[src/rtl/multiplier_seq_nibble.sv]
// -----------------------------------------------------------------------------
// multiplier_seq_nibble
//   Iterative unsigned WIDTH x WIDTH multiplier with a one-time carry-in.
//   Each RUN cycle multiplies the multiplicand by one 4-bit digit of the
//   multiplier (least significant digit first) and adds the shifted digit
//   product into a 2*WIDTH accumulator. The final result is
//   PRODUCT = A*B + carry_in.
//
//   Parameters
//     WIDTH      operand width; multiple of 4 and >= 4 (N = WIDTH/4 digits)
//
//   Ports
//     clk        rising-edge clock
//     reset      synchronous active-high reset; wins over every other event
//     in_valid   A, B and carry_in are valid
//     in_ready   an operation can be accepted (IDLE only)
//     A          multiplicand, unsigned
//     B          multiplier, unsigned
//     carry_in   added once to the product
//     out_valid  PRODUCT and carry_out are valid (DONE)
//     out_ready  consumer takes the result
//     PRODUCT    registered 2*WIDTH-bit A*B + carry_in
//     carry_out  registered; 1 when the upper WIDTH bits of PRODUCT are non-zero
//
//   Timing: out_valid rises N clock edges after the accepting edge and stays
//   high with a stable result until out_ready is seen. No new operation is
//   accepted on the handoff edge.
// -----------------------------------------------------------------------------
module multiplier_seq_nibble #(
    parameter int WIDTH = 16
) (
    input  logic                 clk,
    input  logic                 reset,
    input  logic                 in_valid,
    output logic                 in_ready,
    input  logic [WIDTH-1:0]     A,
    input  logic [WIDTH-1:0]     B,
    input  logic                 carry_in,
    output logic                 out_valid,
    input  logic                 out_ready,
    output logic [2*WIDTH-1:0]   PRODUCT,
    output logic                 carry_out
);

    localparam int N     = WIDTH / 4;
    // A 1-bit counter is kept even for N=1 so the vector never has zero width.
    localparam int CNT_W = (N > 1) ? $clog2(N) : 1;
    localparam logic [CNT_W-1:0] CNT_LAST = CNT_W'(N - 1);
    localparam logic [CNT_W-1:0] CNT_ZERO = CNT_W'(0);
    localparam logic [CNT_W-1:0] CNT_ONE  = CNT_W'(1);

    typedef enum logic [1:0] {
        ST_IDLE = 2'd0,
        ST_RUN  = 2'd1,
        ST_DONE = 2'd2
    } state_t;

    state_t             state_r;
    logic [CNT_W-1:0]   cnt_r;
    logic [2*WIDTH-1:0] acc_r;
    // Multiplicand pre-shifted by 4*cnt, so the digit product lands in place
    // without a variable shifter.
    logic [2*WIDTH-1:0] mcand_r;
    // Multiplier shifted right one digit per RUN cycle; bits [3:0] are the
    // digit of the current step.
    logic [WIDTH-1:0]   mplier_r;

    logic [2*WIDTH-1:0] pp_s;
    logic [2*WIDTH-1:0] acc_nxt_s;
    logic               upper_nz_s;

    // Exact digit product: a (shifted) multiplicand times one 4-bit digit.
    // Computed at full 2*WIDTH so nothing is truncated.
    function automatic logic [2*WIDTH-1:0] digit_product(
        input logic [2*WIDTH-1:0] mcand,
        input logic [3:0]         digit
    );
        digit_product = mcand * {{(2*WIDTH-4){1'b0}}, digit};
    endfunction

    // Overflow flag for a WIDTH-bit truncation of the full product.
    function automatic logic upper_nonzero(input logic [2*WIDTH-1:0] value);
        upper_nonzero = |value[2*WIDTH-1:WIDTH];
    endfunction

    // Next accumulator value for the current RUN step and its overflow flag.
    // The sum cannot overflow 2*WIDTH bits: (2^W-1)^2 + 1 < 2^(2W).
    always_comb begin
        pp_s       = digit_product(mcand_r, mplier_r[3:0]);
        acc_nxt_s  = acc_r + pp_s;
        upper_nz_s = upper_nonzero(acc_nxt_s);
    end

    // Control FSM, datapath registers and registered handshake/result outputs.
    always_ff @(posedge clk) begin
        if (reset) begin
            state_r   <= ST_IDLE;
            cnt_r     <= CNT_ZERO;
            acc_r     <= {(2*WIDTH){1'b0}};
            mcand_r   <= {(2*WIDTH){1'b0}};
            mplier_r  <= {WIDTH{1'b0}};
            PRODUCT   <= {(2*WIDTH){1'b0}};
            carry_out <= 1'b0;
            out_valid <= 1'b0;
            in_ready  <= 1'b1;
        end else begin
            case (state_r)
                ST_IDLE: begin
                    if (in_valid) begin
                        mcand_r  <= {{WIDTH{1'b0}}, A};
                        mplier_r <= B;
                        // carry_in enters here, once, and never per digit.
                        acc_r    <= {{(2*WIDTH-1){1'b0}}, carry_in};
                        cnt_r    <= CNT_ZERO;
                        in_ready <= 1'b0;
                        state_r  <= ST_RUN;
                    end else begin
                        state_r  <= ST_IDLE;
                    end
                end

                ST_RUN: begin
                    acc_r    <= acc_nxt_s;
                    mcand_r  <= mcand_r << 3'd4;
                    mplier_r <= mplier_r >> 3'd4;
                    if (cnt_r == CNT_LAST) begin
                        // Last digit: publish the final sum directly so the
                        // result is valid on the DONE entry edge.
                        PRODUCT   <= acc_nxt_s;
                        carry_out <= upper_nz_s;
                        out_valid <= 1'b1;
                        cnt_r     <= CNT_ZERO;
                        state_r   <= ST_DONE;
                    end else begin
                        cnt_r     <= cnt_r + CNT_ONE;
                        state_r   <= ST_RUN;
                    end
                end

                ST_DONE: begin
                    // in_ready stays low through the handoff edge, so a
                    // pending in_valid is only taken on a later edge.
                    if (out_ready) begin
                        out_valid <= 1'b0;
                        in_ready  <= 1'b1;
                        state_r   <= ST_IDLE;
                    end else begin
                        state_r   <= ST_DONE;
                    end
                end

                default: begin
                    out_valid <= 1'b0;
                    in_ready  <= 1'b1;
                    cnt_r     <= CNT_ZERO;
                    state_r   <= ST_IDLE;
                end
            endcase
        end
    end

endmodule

[config.mk]
export PLATFORM = ihp-sg13g2
export DESIGN_NAME = multiplier_seq_nibble
export DESIGN_NICKNAME = d
export VERILOG_FILES = /design/src/rtl/multiplier_seq_nibble.sv
export SDC_FILE = /design/constraint.sdc
export NUM_CORES = 1
export LEC_CHECK = 0
export BUFFER_PORTS_ARGS = -buffer_cell sg13g2_buf_2
export CORE_ASPECT_RATIO = 0.8
export CORE_UTILIZATION = 64
export DETAILED_ROUTE_END_ITERATION = 8
export PLACE_DENSITY = 0.84
export REMOVE_ABC_BUFFERS = 1
export SLEW_MARGIN = 25
export SYNTH_ARGS = -nofsm -noshare
export SYNTH_HDL_FRONTEND = slang
export SYNTH_SLANG_ARGS = --single-unit
[constraint.sdc]
create_clock -name clk -period 4.5 [get_ports clk]
set_clock_uncertainty 0.05 [all_clocks]
set_input_delay 0.225 -clock clk [delete_from_list [all_inputs] [get_ports clk]]
set_output_delay 0.225 -clock clk [all_outputs]
set_load 0.05 [all_outputs]
Word-level counts from Yosys, hierarchy flattened
Index checks and enable logic that the tools add are counted.

word-level totals
  input bits = 37
  bits in latches = 0
  memories = 0
  flip-flop bits (word level) = 119
  word-level logic and storage cells = 48
  memory bits (writable) = 0
  ROM bits = 0

operators by class
  reduce and logical (&&, ||, !) cells = 8
  order comparisons = 0
  eq/ne operators = 6
  multipliers = 1
  shift-type cells = 0
  mux-type cells = 19
  divide/modulo/power cells = 0
  bitwise gates (word level) = 3
  $add $sub $neg = 2

operator list
  kind                 count
  $pmux 32 s2          2
  $mux 32              2
  $add 32x32->32       1
  $mul 32x4->32        1
  $pmux 16 s2          1
  $mux 16              1
  $reduce_or 16->1     1
  $pmux 2 s3           2
  $mux 2               4
  $ne 2x2->1 const B   3
  $pmux 1 s3           2
  $reduce_and 2->1     3
  $reduce_and 3->1     2
  $mux 1               5
  $eq 2x2->1 const B   2
  $not 1->1            3
  $add 2x1->2 const B  1
  $eq 2x1->1 const B   1
  $logic_not 2->1      1
  $reduce_bool 2->1    1

Longest topological paths before layout
Gate-level depths: netlist of run 1.

  depth after elaboration = 3
  depth in mapped cells = 27
  gate-level depth less buffers = 19

Least setup slack after synthesis of run 1
No wires, ideal clock.

  path kind = register -> register
  start = register mplier_r[3]
  end = register carry_out
  slack = 1,277 ps
  library setup time = 122 ps
  arrival = 3,051 ps
  cell stages (with the launch flop) = 24
  data required time = 4,328 ps
  path through = dfrbpq_1 -> buf_8 -> buf_16 -> buf_16 -> nand4_1 -> buf_2 -> and3_1 -> a22oi_1 -> and4_1 -> a21oi_1 -> nor4_1 -> a221oi_1 -> nor4_2 -> o21ai_1 -> a221oi_1 -> nor4_2 -> nor4_2 -> a221oi_1 -> o21ai_1 -> mux2_1 -> a221oi_1 -> xnor2_1 -> nor4_1 -> nor2_1

on the way
  word-level cells in the longest chain between the ends = 3

ends and longest elaborated chain
  what                      line  text
  start: declaration        66    logic [WIDTH-1:0] mplier_r;
  start signal: assignment  101   mplier_r <= {WIDTH{1'b0}};
  start signal: assignment  125   mplier_r <= mplier_r >> 3'd4;
  $mul 32x4->32             78    digit_product = mcand * {{(2*WIDTH-4){1'b0}}, digit};
  $add 32x32->32            90    acc_nxt_s = acc_r + pp_s;
  $reduce_or 16->1          83    upper_nonzero = |value[2*WIDTH-1:WIDTH];
  end signal: assignment    130   carry_out <= upper_nz_s;
  end: declaration          42    output logic carry_out

Every way passes these cells.
A chain may end at the register's enable or synchronous reset.

Worst setup path after layout of run 1
  start = register mplier_r[2]
  end = register carry_out

The elaborated chain is that of the path after synthesis.

==> flow_summary_export.csv, run 1 <==
group,metric,value,unit
drt,wire_per_inst,23.0,microns
synthesis,yosysSeqAreaShare,27.9,%
finish,fillCellCount,1534,
finish,antenna_cells,0,
synthesis,synthTopCellsByCount,"nand2_1 (225), nor2_1 (175), xnor2_1 (169), a21oi_1 (128), dfrbpq_1 (119)",
pwr,clockPowerShare,46.1,%
synthesis,synth_top_area_share,27.9,%
synthesis,netlist-cell-type-count,37,
synthesis,synth.most_common_cell,"nand2_1",
pwr,switching_power,0.646,mW
sta,drv_slew,0,
die,taps,0,
worst_hold_path,holdCritPathClass,"in2reg",
pwr,pwr-share-seq,45.4,%
synthesis,syn_area,0.0209,sq mm
cts,numClockSinks,119,
die,num_rows,42,
sta,finalHoldViolCount,0,
sta,post-route-min-period,4.27,ns
place,gp_congestion,0.512,
synthesis,synth_area_leaders,"dfrbpq_1 (28%), xnor2_1 (12%), nand2_1 (7.8%)",
drt,drt_wl_total,42.6,mm
finish,finalNetCount,1886,
worst_setup_path,worstSetupEndpointType,"register",
place,placed_area,0.0216,sq mm
drt,num_vias,11596,
sta,layout_setup_ws,0.232,ns
synthesis,synth_cells,1628,
synthesis,synth.largest_area_cell,"dfrbpq_1",
run,drv_cap,0,
cts,cts_max_level,5,
place,port_buffers,71,
sta,relSlewSlack,82.4,%
place,place_ws,0.268,ns
place,place_inst,1785,
pwr,p_leak,672,nW
grt,grt_overflow,0,
cts,cts.clk_slew.worst_paths,0.03,ns
cts,clk-insertion-delay-late,0.37,ns
grt,grt_pass1_vias,11368,
synthesis,synth-seq-cells,119,
worst_setup_path,critical_path_class,"reg2reg",
die,die_h,197,microns
worst_setup_path,crit_arrival,4.47,ns
synthesis,synth-main-ff-cell,"dfrbpq_1",
pwr,power_density,140,mW/mm^2
status,outcome,"complete, but fails checks",
sta,fmax,234,MHz
finish,drive_gt1_share,8.03,%
sta,tightest_slew,0.442,ns
finish,stdcell_count,1856,
grt,grt_pass1_wl,69.8,mm
pwr,p_int,2.62,mW
pwr,peakVddDrop,0.00358,V
drt,drc,0,
cts,cts_buffers,49,
die,die_w,237,microns
pwr,swShare,19.8,%
die,initial_core_util,65.4,%
drt,drt-initial-drc-count,821,
synthesis,syn_area_per_cell,12.9,sq um
status,violations,"max-fanout violations",
drt,ant_nets,0,
finish,final_area,0.0234,sq mm
grt,grt_max_degree,17,
worst_setup_path,cp_max_fo,8,
sta,fin_crit_sh,94.8,%
place,place.detailed.hpwl,32.5,mm
pwr,p_comb_share,8.5,%
grt,antenna_found_initial,0,
sta,setup_viol,0,
worst_setup_path,startpoint_type,"register",
drt,viasPerCell,6.25,
grt,grt_usage,12.1,%
cts,cts_buffer_depth,3,
die,io_pins,72,
cts,tritoncts,"built",
die,dieArea,0.0467,sq mm
die,core,0.0320,sq mm
worst_setup_path,cp.required,4.70,ns
drt,first_pass_iters,5,
finish,area_growth,11.7,%
sta,drv_fanout,1,
synthesis,yosysWarningCount,1,
cts,clockRootBuffer,"buf_8",
[critical path, stage by stage, from the launching register on]
cell and delay, ns:
dfrbpq_1 0.24, buf_1 0.18, buf_1 0.17, nand2_2 0.08, xnor2_1 0.24, xnor2_1 0.31, xnor2_1 0.18, a21oi_1 0.17
nand3_1 0.18, a21o_1 0.16, a22oi_1 0.17, o21ai_1 0.13, a221oi_1 0.24, buf_8 0.14, nor4_2 0.05, nor4_2 0.21
a221oi_1 0.13, buf_2 0.13, o21ai_1 0.21, mux2_1 0.21, a221oi_1 0.11, xnor2_1 0.20, nor4_1 0.22, nor2_1 0.06
[metal layers]
layer | up-vias | track usage, % | routed length (microns)
Metal1 | 5877 | - | -
Metal5 | - | 0 | 90
Metal4 | 11 | 0.377 | 2500
Metal2 | 5235 | 29.1 | 21100
Metal3 | 473 | 19.8 | 18900
[worst paths after layout]
kind	slack, ns	cells past startpoint	start	end
worst min-delay path	0.05	3	out_ready	state_r[1]$_SDFF_PP0_
worst min register to register	0.24	2	PRODUCT[15]$_SDFFE_PP0P_	PRODUCT[15]$_SDFFE_PP0P_
worst max register to register	0.23	23	mplier_r[2]$_SDFFE_PP0P_	carry_out$_SDFFE_PP0P_
worst max-delay path	0.23	23	mplier_r[2]$_SDFFE_PP0P_	carry_out$_SDFFE_PP0P_
[logic make-up (layout without fill, tap and decap cells)]
family	Yosys count	in the layout	share of synthesized area, %
AND/OR/NAND/NOR	683	683	27.4
AO/OA/AOI/OAI	386	386	18.8
XOR/XNOR	227	227	15.7
buffers and inverters	204	314	9.43
flip-flops	119	119	27.9
multiplexers	8	8	0.694
other	1	119	0.0347
[metrics by stage]
stage / total power, mW / hold slack, ns / utilization (%) / TNS (ns)
after floorplan: 1.67 / 0.228 / - / 0
after global placement: 1.75 / 0.236 / 67.6 / 0
after detailed placement: 1.76 / 0.239 / 67.6 / 0
after CTS: 3.27 / 0.0101 / 72.9 / 0
after global routing: 3.37 / 0.0239 / 73.0 / -0.0285
final: 3.27 / 0.0480 / 73.0 / 0
[sequential cells by signal (all words and copies together), names as in the netlist]
register,flops
state_r,2
in_ready,1
out_valid,1
carry_out,1
mcand_r,32
cnt_r,2
PRODUCT,32
mplier_r,16
acc_r,32
[cell usage in the layout (no fill, tap or decap), types with 54 or more instances in the layout]
master,instances
a21oi_1,127
a22oi_1,94
buf_1,125
buf_2,75
dfrbpq_1,119
inv_1,54
nand2_1,225
nor2_1,175
o21ai_1,106
tiehi,119
xnor2_1,169
xor2_1,58
[area by class of cell]
| cell class | instances | area [sq um] | share of cell area, % |
|---|---|---|---|
| Multi-Input combinational cell | 1304 | 13100 | 56.1 |
| Clock buffer | 49 | 1500 | 6.43 |
| Sequential cell | 119 | 5830 | 24.9 |
| Tie cell | 119 | 864 | 3.69 |
| Inverter | 46 | 252 | 1.08 |
| Clock inverter | 9 | 49.0 | 0.210 |
| Timing Repair Buffer | 210 | 1760 | 7.52 |
[timing repair]
| item | CTS | global route |
|---|---|---|
| setup endpoints to repair | 0 | 7 |
| gates resized for setup | 0 | 2 |
| setup buffers | 0 | 4 |
| hold buffers | 9 | 0 |
| endpoints found under the hold margin | 11 | 0 |
[power by group through the flow]
stage               logic [mW]  registers [mW]  clock network [mW]
floorplan                0.156            1.51                   0
global placement         0.253            1.49                   0
detailed placement       0.262            1.49                   0
CTS                      0.270            1.48                1.52
global route             0.306            1.49                1.58
finish                   0.276            1.48                1.51
Power figures use the tool's default switching activity.
==> inputs of run 2 (changes only) <==
--- a/config.mk
+++ b/config.mk
@@ -9,5 +9,5 @@
 export CORE_ASPECT_RATIO = 0.8
-export CORE_UTILIZATION = 64
+export CORE_UTILIZATION = 57
 export DETAILED_ROUTE_END_ITERATION = 8
-export PLACE_DENSITY = 0.84
+export PLACE_DENSITY = 0.79
 export REMOVE_ABC_BUFFERS = 1
==> constraint.sdc (replaced) <==
create_clock -name clk -period 3.6 [get_ports clk]
set_clock_uncertainty 0.05 [all_clocks]
set_input_delay 0.54 -clock clk [delete_from_list [all_inputs] [get_ports clk]]
set_output_delay 0.54 -clock clk [all_outputs]
set_load 0.05 [all_outputs]
==> flow_summary_export.csv, run 2 (same netlist as run 1, synthesis figures left out) <==
group,metric,value,unit
sta,rsz0062_at_grt,"yes",
grt,grt_max_degree,17,
cts,tritoncts,"built",
die,io_pins,72,
sta,layout_setup_ws,-0.0386,ns
cts,cts.clk_slew.worst_paths,0.03,ns
worst_setup_path,critPathBufInv,7,
place,port_buffers,71,
sta,fmax,275,MHz
place,place.detailed.hpwl,36.4,mm
sta,finalHoldViolCount,0,
drt,viasPerCell,6.02,
drt,wire_per_inst,22.4,microns
run,drv_cap,0,
die,initial_core_util,58.9,%
pwr,p_leak,773,nW
drt,num_vias,12774,
drt,ant_nets,0,
worst_setup_path,worstSetupStartpoint,"mplier_r[2]$_SDFFE_PP0P_",
die,die_h,206,microns
die,dieArea,0.0514,sq mm
finish,drive_gt1_share,11.8,%
cts,cts_buffer_depth,3,
place,gp_congestion,0.491,
worst_setup_path,critPathTopFamily,"compound AO/OA/AOI/OAI gates",
sta,fin_crit_sh,101,%
die,die_w,249,microns
sta,drv_slew,0,
die,num_rows,44,
cts,cts_max_level,5,
die,core,0.0355,sq mm
sta,drv_fanout,1,
pwr,switching_power,0.832,mW
finish,reg.largest.list,"PRODUCT x32, acc_r x32, mcand_r x32",
place,place_inst,2016,
grt,grt_usage,11.9,%
finish,fillCellCount,1664,
cts,clockRootBuffer,"buf_8",
finish,final_common_cell,"buf_1",
grt,grt_overflow,0,
finish,antenna_cells,0,
grt,antenna_found_initial,0,
finish,stdcell_count,2123,
grt,grt_pass1_vias,12221,
pwr,peakVddDrop,0.00340,V
drt,drc,0,
cts,clk-insertion-delay-late,0.37,ns
worst_setup_path,cp.required,3.80,ns
finish,area_growth,23.8,%
sta,tightest_slew,0.614,ns
cts,numClockSinks,119,
pwr,power_density,161,mW/mm^2
sta,post-route-min-period,3.64,ns
pwr,swShare,20.0,%
worst_setup_path,cpPeakStageDelay,0.22,ns
worst_hold_path,hp-start,"PRODUCT[9]$_SDFFE_PP0P_",
finish,most-common-layout-cells,"buf_1 (334), nand2_1 (220), nor2_1 (170), xnor2_1 (169), a21oi_1 (121)",
sta,setup_viol,5,
grt,grt_pass1_wl,74.5,mm
cts,cts_buffers,49,
die,taps,0,
place,place_ws,-0.234,ns
worst_setup_path,startpoint_type,"register",
worst_setup_path,crit_arrival,3.84,ns
sta,relSlewSlack,75.5,%
pwr,p_int,3.33,mW
worst_setup_path,r2r_start,"mplier_r[2]$_SDFFE_PP0P_",
drt,drt_wl_total,47.6,mm
finish,post-route-util,72.9,%
status,violations,"max-fanout violations, negative setup slack",
pwr,clockPowerShare,45.2,%
drt,first_pass_iters,4,
drt,drt-initial-drc-count,861,
worst_setup_path,cp_max_fo,8,
worst_setup_path,critical_path_class,"reg2reg",
worst_hold_path,holdCritPathClass,"reg2reg",
worst_setup_path,cp_slowest_cell,"dfrbpq_2",
status,outcome,"complete, but fails checks",
pwr,pwr-share-seq,44.7,%
finish,finalNetCount,2153,
pwr,p_comb_share,10.1,%
worst_setup_path,worstSetupEndpointType,"register",
run 2: worst min-delay path, stage by stage, from the launching register on:
cell and delay (ns):
dfrbpq_1 0.17, nand2_1 0.03, a21oi_1 0.05
run 2: through the flow:
stage | hold slack [ns] | setup TNS [ns] | instance area [sq um] | power (mW)
floorplan | 0.230 | -7.70 | 20100 | 2.09
global placement | 0.238 | -0.0935 | 23500 | 2.23
detailed placement | 0.243 | -1.52 | 23500 | 2.25
CTS | 0.250 | -0.00154 | 25300 | 4.13
global route | 0.268 | -2.48 | 25900 | 4.28
finish | 0.248 | -0.135 | 25900 | 4.16
run 2: power by group through the flow:
stage	Clock [mW]	Combinational, mW	Sequential [mW]
after CTS	1.88	0.390	1.86
after global placement	0	0.364	1.87
after detailed placement	0	0.380	1.87
after global routing	1.96	0.460	1.86
after floorplan	0	0.195	1.89
final	1.88	0.421	1.86
run 2: path summary, 6_finish.rpt:
kind	to	slack (ns)	cells after the start
worst min-delay path	PRODUCT[9]$_SDFFE_PP0P_	0.25	2
worst max register to register	acc_r[23]$_SDFFE_PP0P_	-0.04	26
worst min register to register	PRODUCT[9]$_SDFFE_PP0P_	0.25	2
worst max-delay path	acc_r[23]$_SDFFE_PP0P_	-0.04	26
run 2: metal layers:
layer | up-vias | wire length, microns | GRT usage, %
Metal2 | 5815 | 24000 | 28.9
Metal3 | 527 | 20500 | 19.0
Metal1 | 6425 | - | -
Metal5 | - | 43 | 0
Metal4 | 7 | 3040 | 0.673
run 2: area by class of cell:
type / count / area (sq um) / share of cell area (%)
multi-input cells: 1304 / 13300 / 51.4
inverters: 46 / 252 / 0.973
repair buffers: 477 / 4100 / 15.8
clock inverters: 9 / 49.0 / 0.189
tie cells: 119 / 864 / 3.33
clock buffers: 49 / 1500 / 5.80
flip-flops and latches: 119 / 5840 / 22.5
run 2: timing repair:
action / CTS / global route
hold buffers: 0 / 0
pin swaps: 33 / 72
gates resized for setup: 26 / 59
endpoints found under the setup margin: 11 / 21
setup buffers: 20 / 30
==> inputs of run 3 (changes only) <==
BUFFER_PORTS_ARGS = -buffer_cell sg13g2_buf_1   (was -buffer_cell sg13g2_buf_2)
CORE_UTILIZATION = 64   (was 57)
PLACE_DENSITY = 0.84   (was 0.79)
SETUP_SLACK_MARGIN = 0.05   (was not set)
clock period = 4.5 ns   (was 3.6 ns; I/O delays follow)
==> flow_summary_export.csv, run 3 (same netlist as run 1, synthesis figures left out) <==
group,metric,value,unit
sta,relSlewSlack,81.5,%
pwr,power_density,140,mW/mm^2
die,num_rows,42,
finish,stdcell_count,1855,
drt,viasPerCell,6.25,
cts,clockRootBuffer,"buf_8",
finish,fillCellCount,1534,
finish,antenna_cells,0,
worst_setup_path,cpPeakStageDelay,0.35,ns
worst_setup_path,critPathBufInv,4,
grt,grt_pass1_vias,11321,
pwr,p_leak,685,nW
worst_hold_path,holdCritPathClass,"reg2reg",
cts,cts_max_level,5,
place,port_buffers,71,
die,io_pins,72,
finish,regArea,0.00583,sq mm
die,initial_core_util,65.4,%
worst_setup_path,cp_slowest_cell,"a221oi_1",
worst_setup_path,cp_max_fo,8,
cts,tritoncts,"built",
pwr,power,3.24,mW
sta,drv_fanout,1,
worst_setup_path,cp.required,4.70,ns
worst_hold_path,hp-start,"PRODUCT[30]$_SDFFE_PP0P_",
grt,grt_max_degree,17,
die,core,0.0320,sq mm
finish,drive_gt1_share,4.10,%
run,drv_cap,0,
sta,tightest_slew,0.463,ns
cts,cts.clk_slew.worst_paths,0.03,ns
place,place_inst,1786,
worst_setup_path,r2r_setup_slack,0.31,ns
drt,wl_metal4,2.46,mm
drt,drt_wl_total,42.1,mm
die,die_h,197,microns
place,place.detailed.hpwl,33.2,mm
die,die_w,237,microns
finish,area_growth,10.6,%
place,place_ws,0.255,ns
worst_setup_path,crit_arrival,4.38,ns
pwr,peakVddDrop,0.00293,V
worst_setup_path,worstSetupEndpointType,"register",
drt,num_vias,11595,
grt,grt_pass1_wl,68.0,mm
die,dieArea,0.0467,sq mm
sta,fin_tns_setup,0,ns
finish,final_common_cell,"nand2_1",
sta,setup_viol,0,
drt,metal3_length,18.9,mm
drt,drt-initial-drc-count,730,
drt,ant_nets,0,
drt,drc,0,
status,outcome,"complete, but fails checks",
worst_setup_path,crit_top_cell,"xnor2_1",
worst_hold_path,hold_path_end,"PRODUCT[30]$_SDFFE_PP0P_",
cts,cts_buffer_depth,3,
sta,post-route-min-period,4.19,ns
grt,grt_overflow,0,
cts,clk-insertion-delay-late,0.37,ns
worst_setup_path,critical_path_class,"reg2reg",
status,violations,"max-fanout violations",
grt,antenna_found_initial,0,
cts,cts_buffers,49,
finish,multiInputGateArea,0.0131,sq mm
sta,fmax,239,MHz
worst_setup_path,ff2ff_path_depth,23,
sta,drv_slew,0,
sta,finalHoldViolCount,0,
sta,layout_setup_ws,0.313,ns
sta,rsz0062_at_grt,"yes",
finish,most-common-layout-cells,"nand2_1 (225), buf_1 (205), nor2_1 (175), xnor2_1 (169), a21oi_1 (128)",
cts,numClockSinks,119,
grt,grt_usage,11.8,%
finish,post-route-util,72.3,%
worst_hold_path,hold_path_depth,2,
finish,reg.largest.list,"PRODUCT x32, acc_r x32, mcand_r x32",
drt,wire_per_inst,22.7,microns
drt,drt-metal2-wl,20.7,mm
drt,first_pass_iters,5,
worst_setup_path,rr_endpoint,"carry_out$_SDFFE_PP0P_",
worst_setup_path,critPathTopFamily,"compound AO/OA/AOI/OAI gates",
worst_setup_path,startpoint_type,"register",
place,gp_congestion,0.506,
worst_setup_path,r2r_start,"mplier_r[3]$_SDFFE_PP0P_",
die,taps,0,
finish,finalNetCount,1885,
worst_setup_path,worstPathCellList,"buf_1 > buf_1 > buf_1 > a22oi_1 > o21ai_1 > xnor2_1 > xnor2_1 > xnor2_1 > xor2_1 > nand2_1 > and4_1 > nor3_2 > a221oi_1 > nor4_2 > nor4_2 > a221oi_1 > buf_2 > o21ai_1 > mux2_1 > a221oi_1 > xnor2_1 > nor4_1 > nor2_1",
sta,fin_crit_sh,93.0,%
-- run 3: changes by cell type in the layout (fill, tap and decap cells not counted), sizes merged --
cell	delta
buf	-268
-- run 3: per-layer routing --
metal	part of all wire, %	track usage, %	vias to the layer above
Metal2	49	28.2	5216
Metal5	0.29	0.0376	-
Metal4	5.8	0.423	16
Metal3	45	19.5	485
Metal1	-	-	5878
-- run 3: cell type report --
type	instances	area share [%]
inverters	46	1.09
multi-input cells	1304	56.7
tie cells	119	3.73
clock inverters	9	0.212
clock buffers	49	6.50
flip-flops and latches	119	25.2
repair buffers	209	6.59
-- run 3: per-stage QoR --
stage	hold slack, ns	instance area, sq um
global route	0.266	23100
finish	0.243	23100
global placement	0.236	21500
detailed placement	0.240	21500
CTS	0.246	23100
floorplan	0.230	20100
-- run 3: report_power, final --
part	internal (mW)	switching, mW
clock network	1.06	0.434
logic	0.0896	0.177
registers	1.47	0.0197
total	2.61	0.631
-- run 3: worst max-delay path by stage --
stage	slack, ns	cells after the start	to	startpoint
4_1_cts	0.24	22	carry_out$_SDFFE_PP0P_	mplier_r[3]$_SDFFE_PP0P_
3_3_place_gp	0.49	22	carry_out$_SDFFE_PP0P_	mplier_r[3]$_SDFFE_PP0P_
6_report	0.31	23	carry_out$_SDFFE_PP0P_	mplier_r[3]$_SDFFE_PP0P_
2_1_floorplan	0.24	7	carry_out$_SDFFE_PP0P_	state_r[0]$_SDFF_PP0_
3_5_place_dp	0.25	22	carry_out$_SDFFE_PP0P_	mplier_r[3]$_SDFFE_PP0P_
5_1_grt	0.02	23	carry_out$_SDFFE_PP0P_	mplier_r[3]$_SDFFE_PP0P_
-- run 3: timing repair --
| action | 4_1_cts | 5_1_grt |
|---|---|---|
| setup endpoints to repair | 0 | 9 |
| setup buffers | 0 | 11 |
| gates resized for setup | 0 | 1 |
| hold buffers | 0 | 0 |
-- run 3: tightest hold or removal path: stages (launching register included) --
cell      delay, ns
dfrbpq_1       0.17
nand2_1        0.03
a21oi_1        0.05
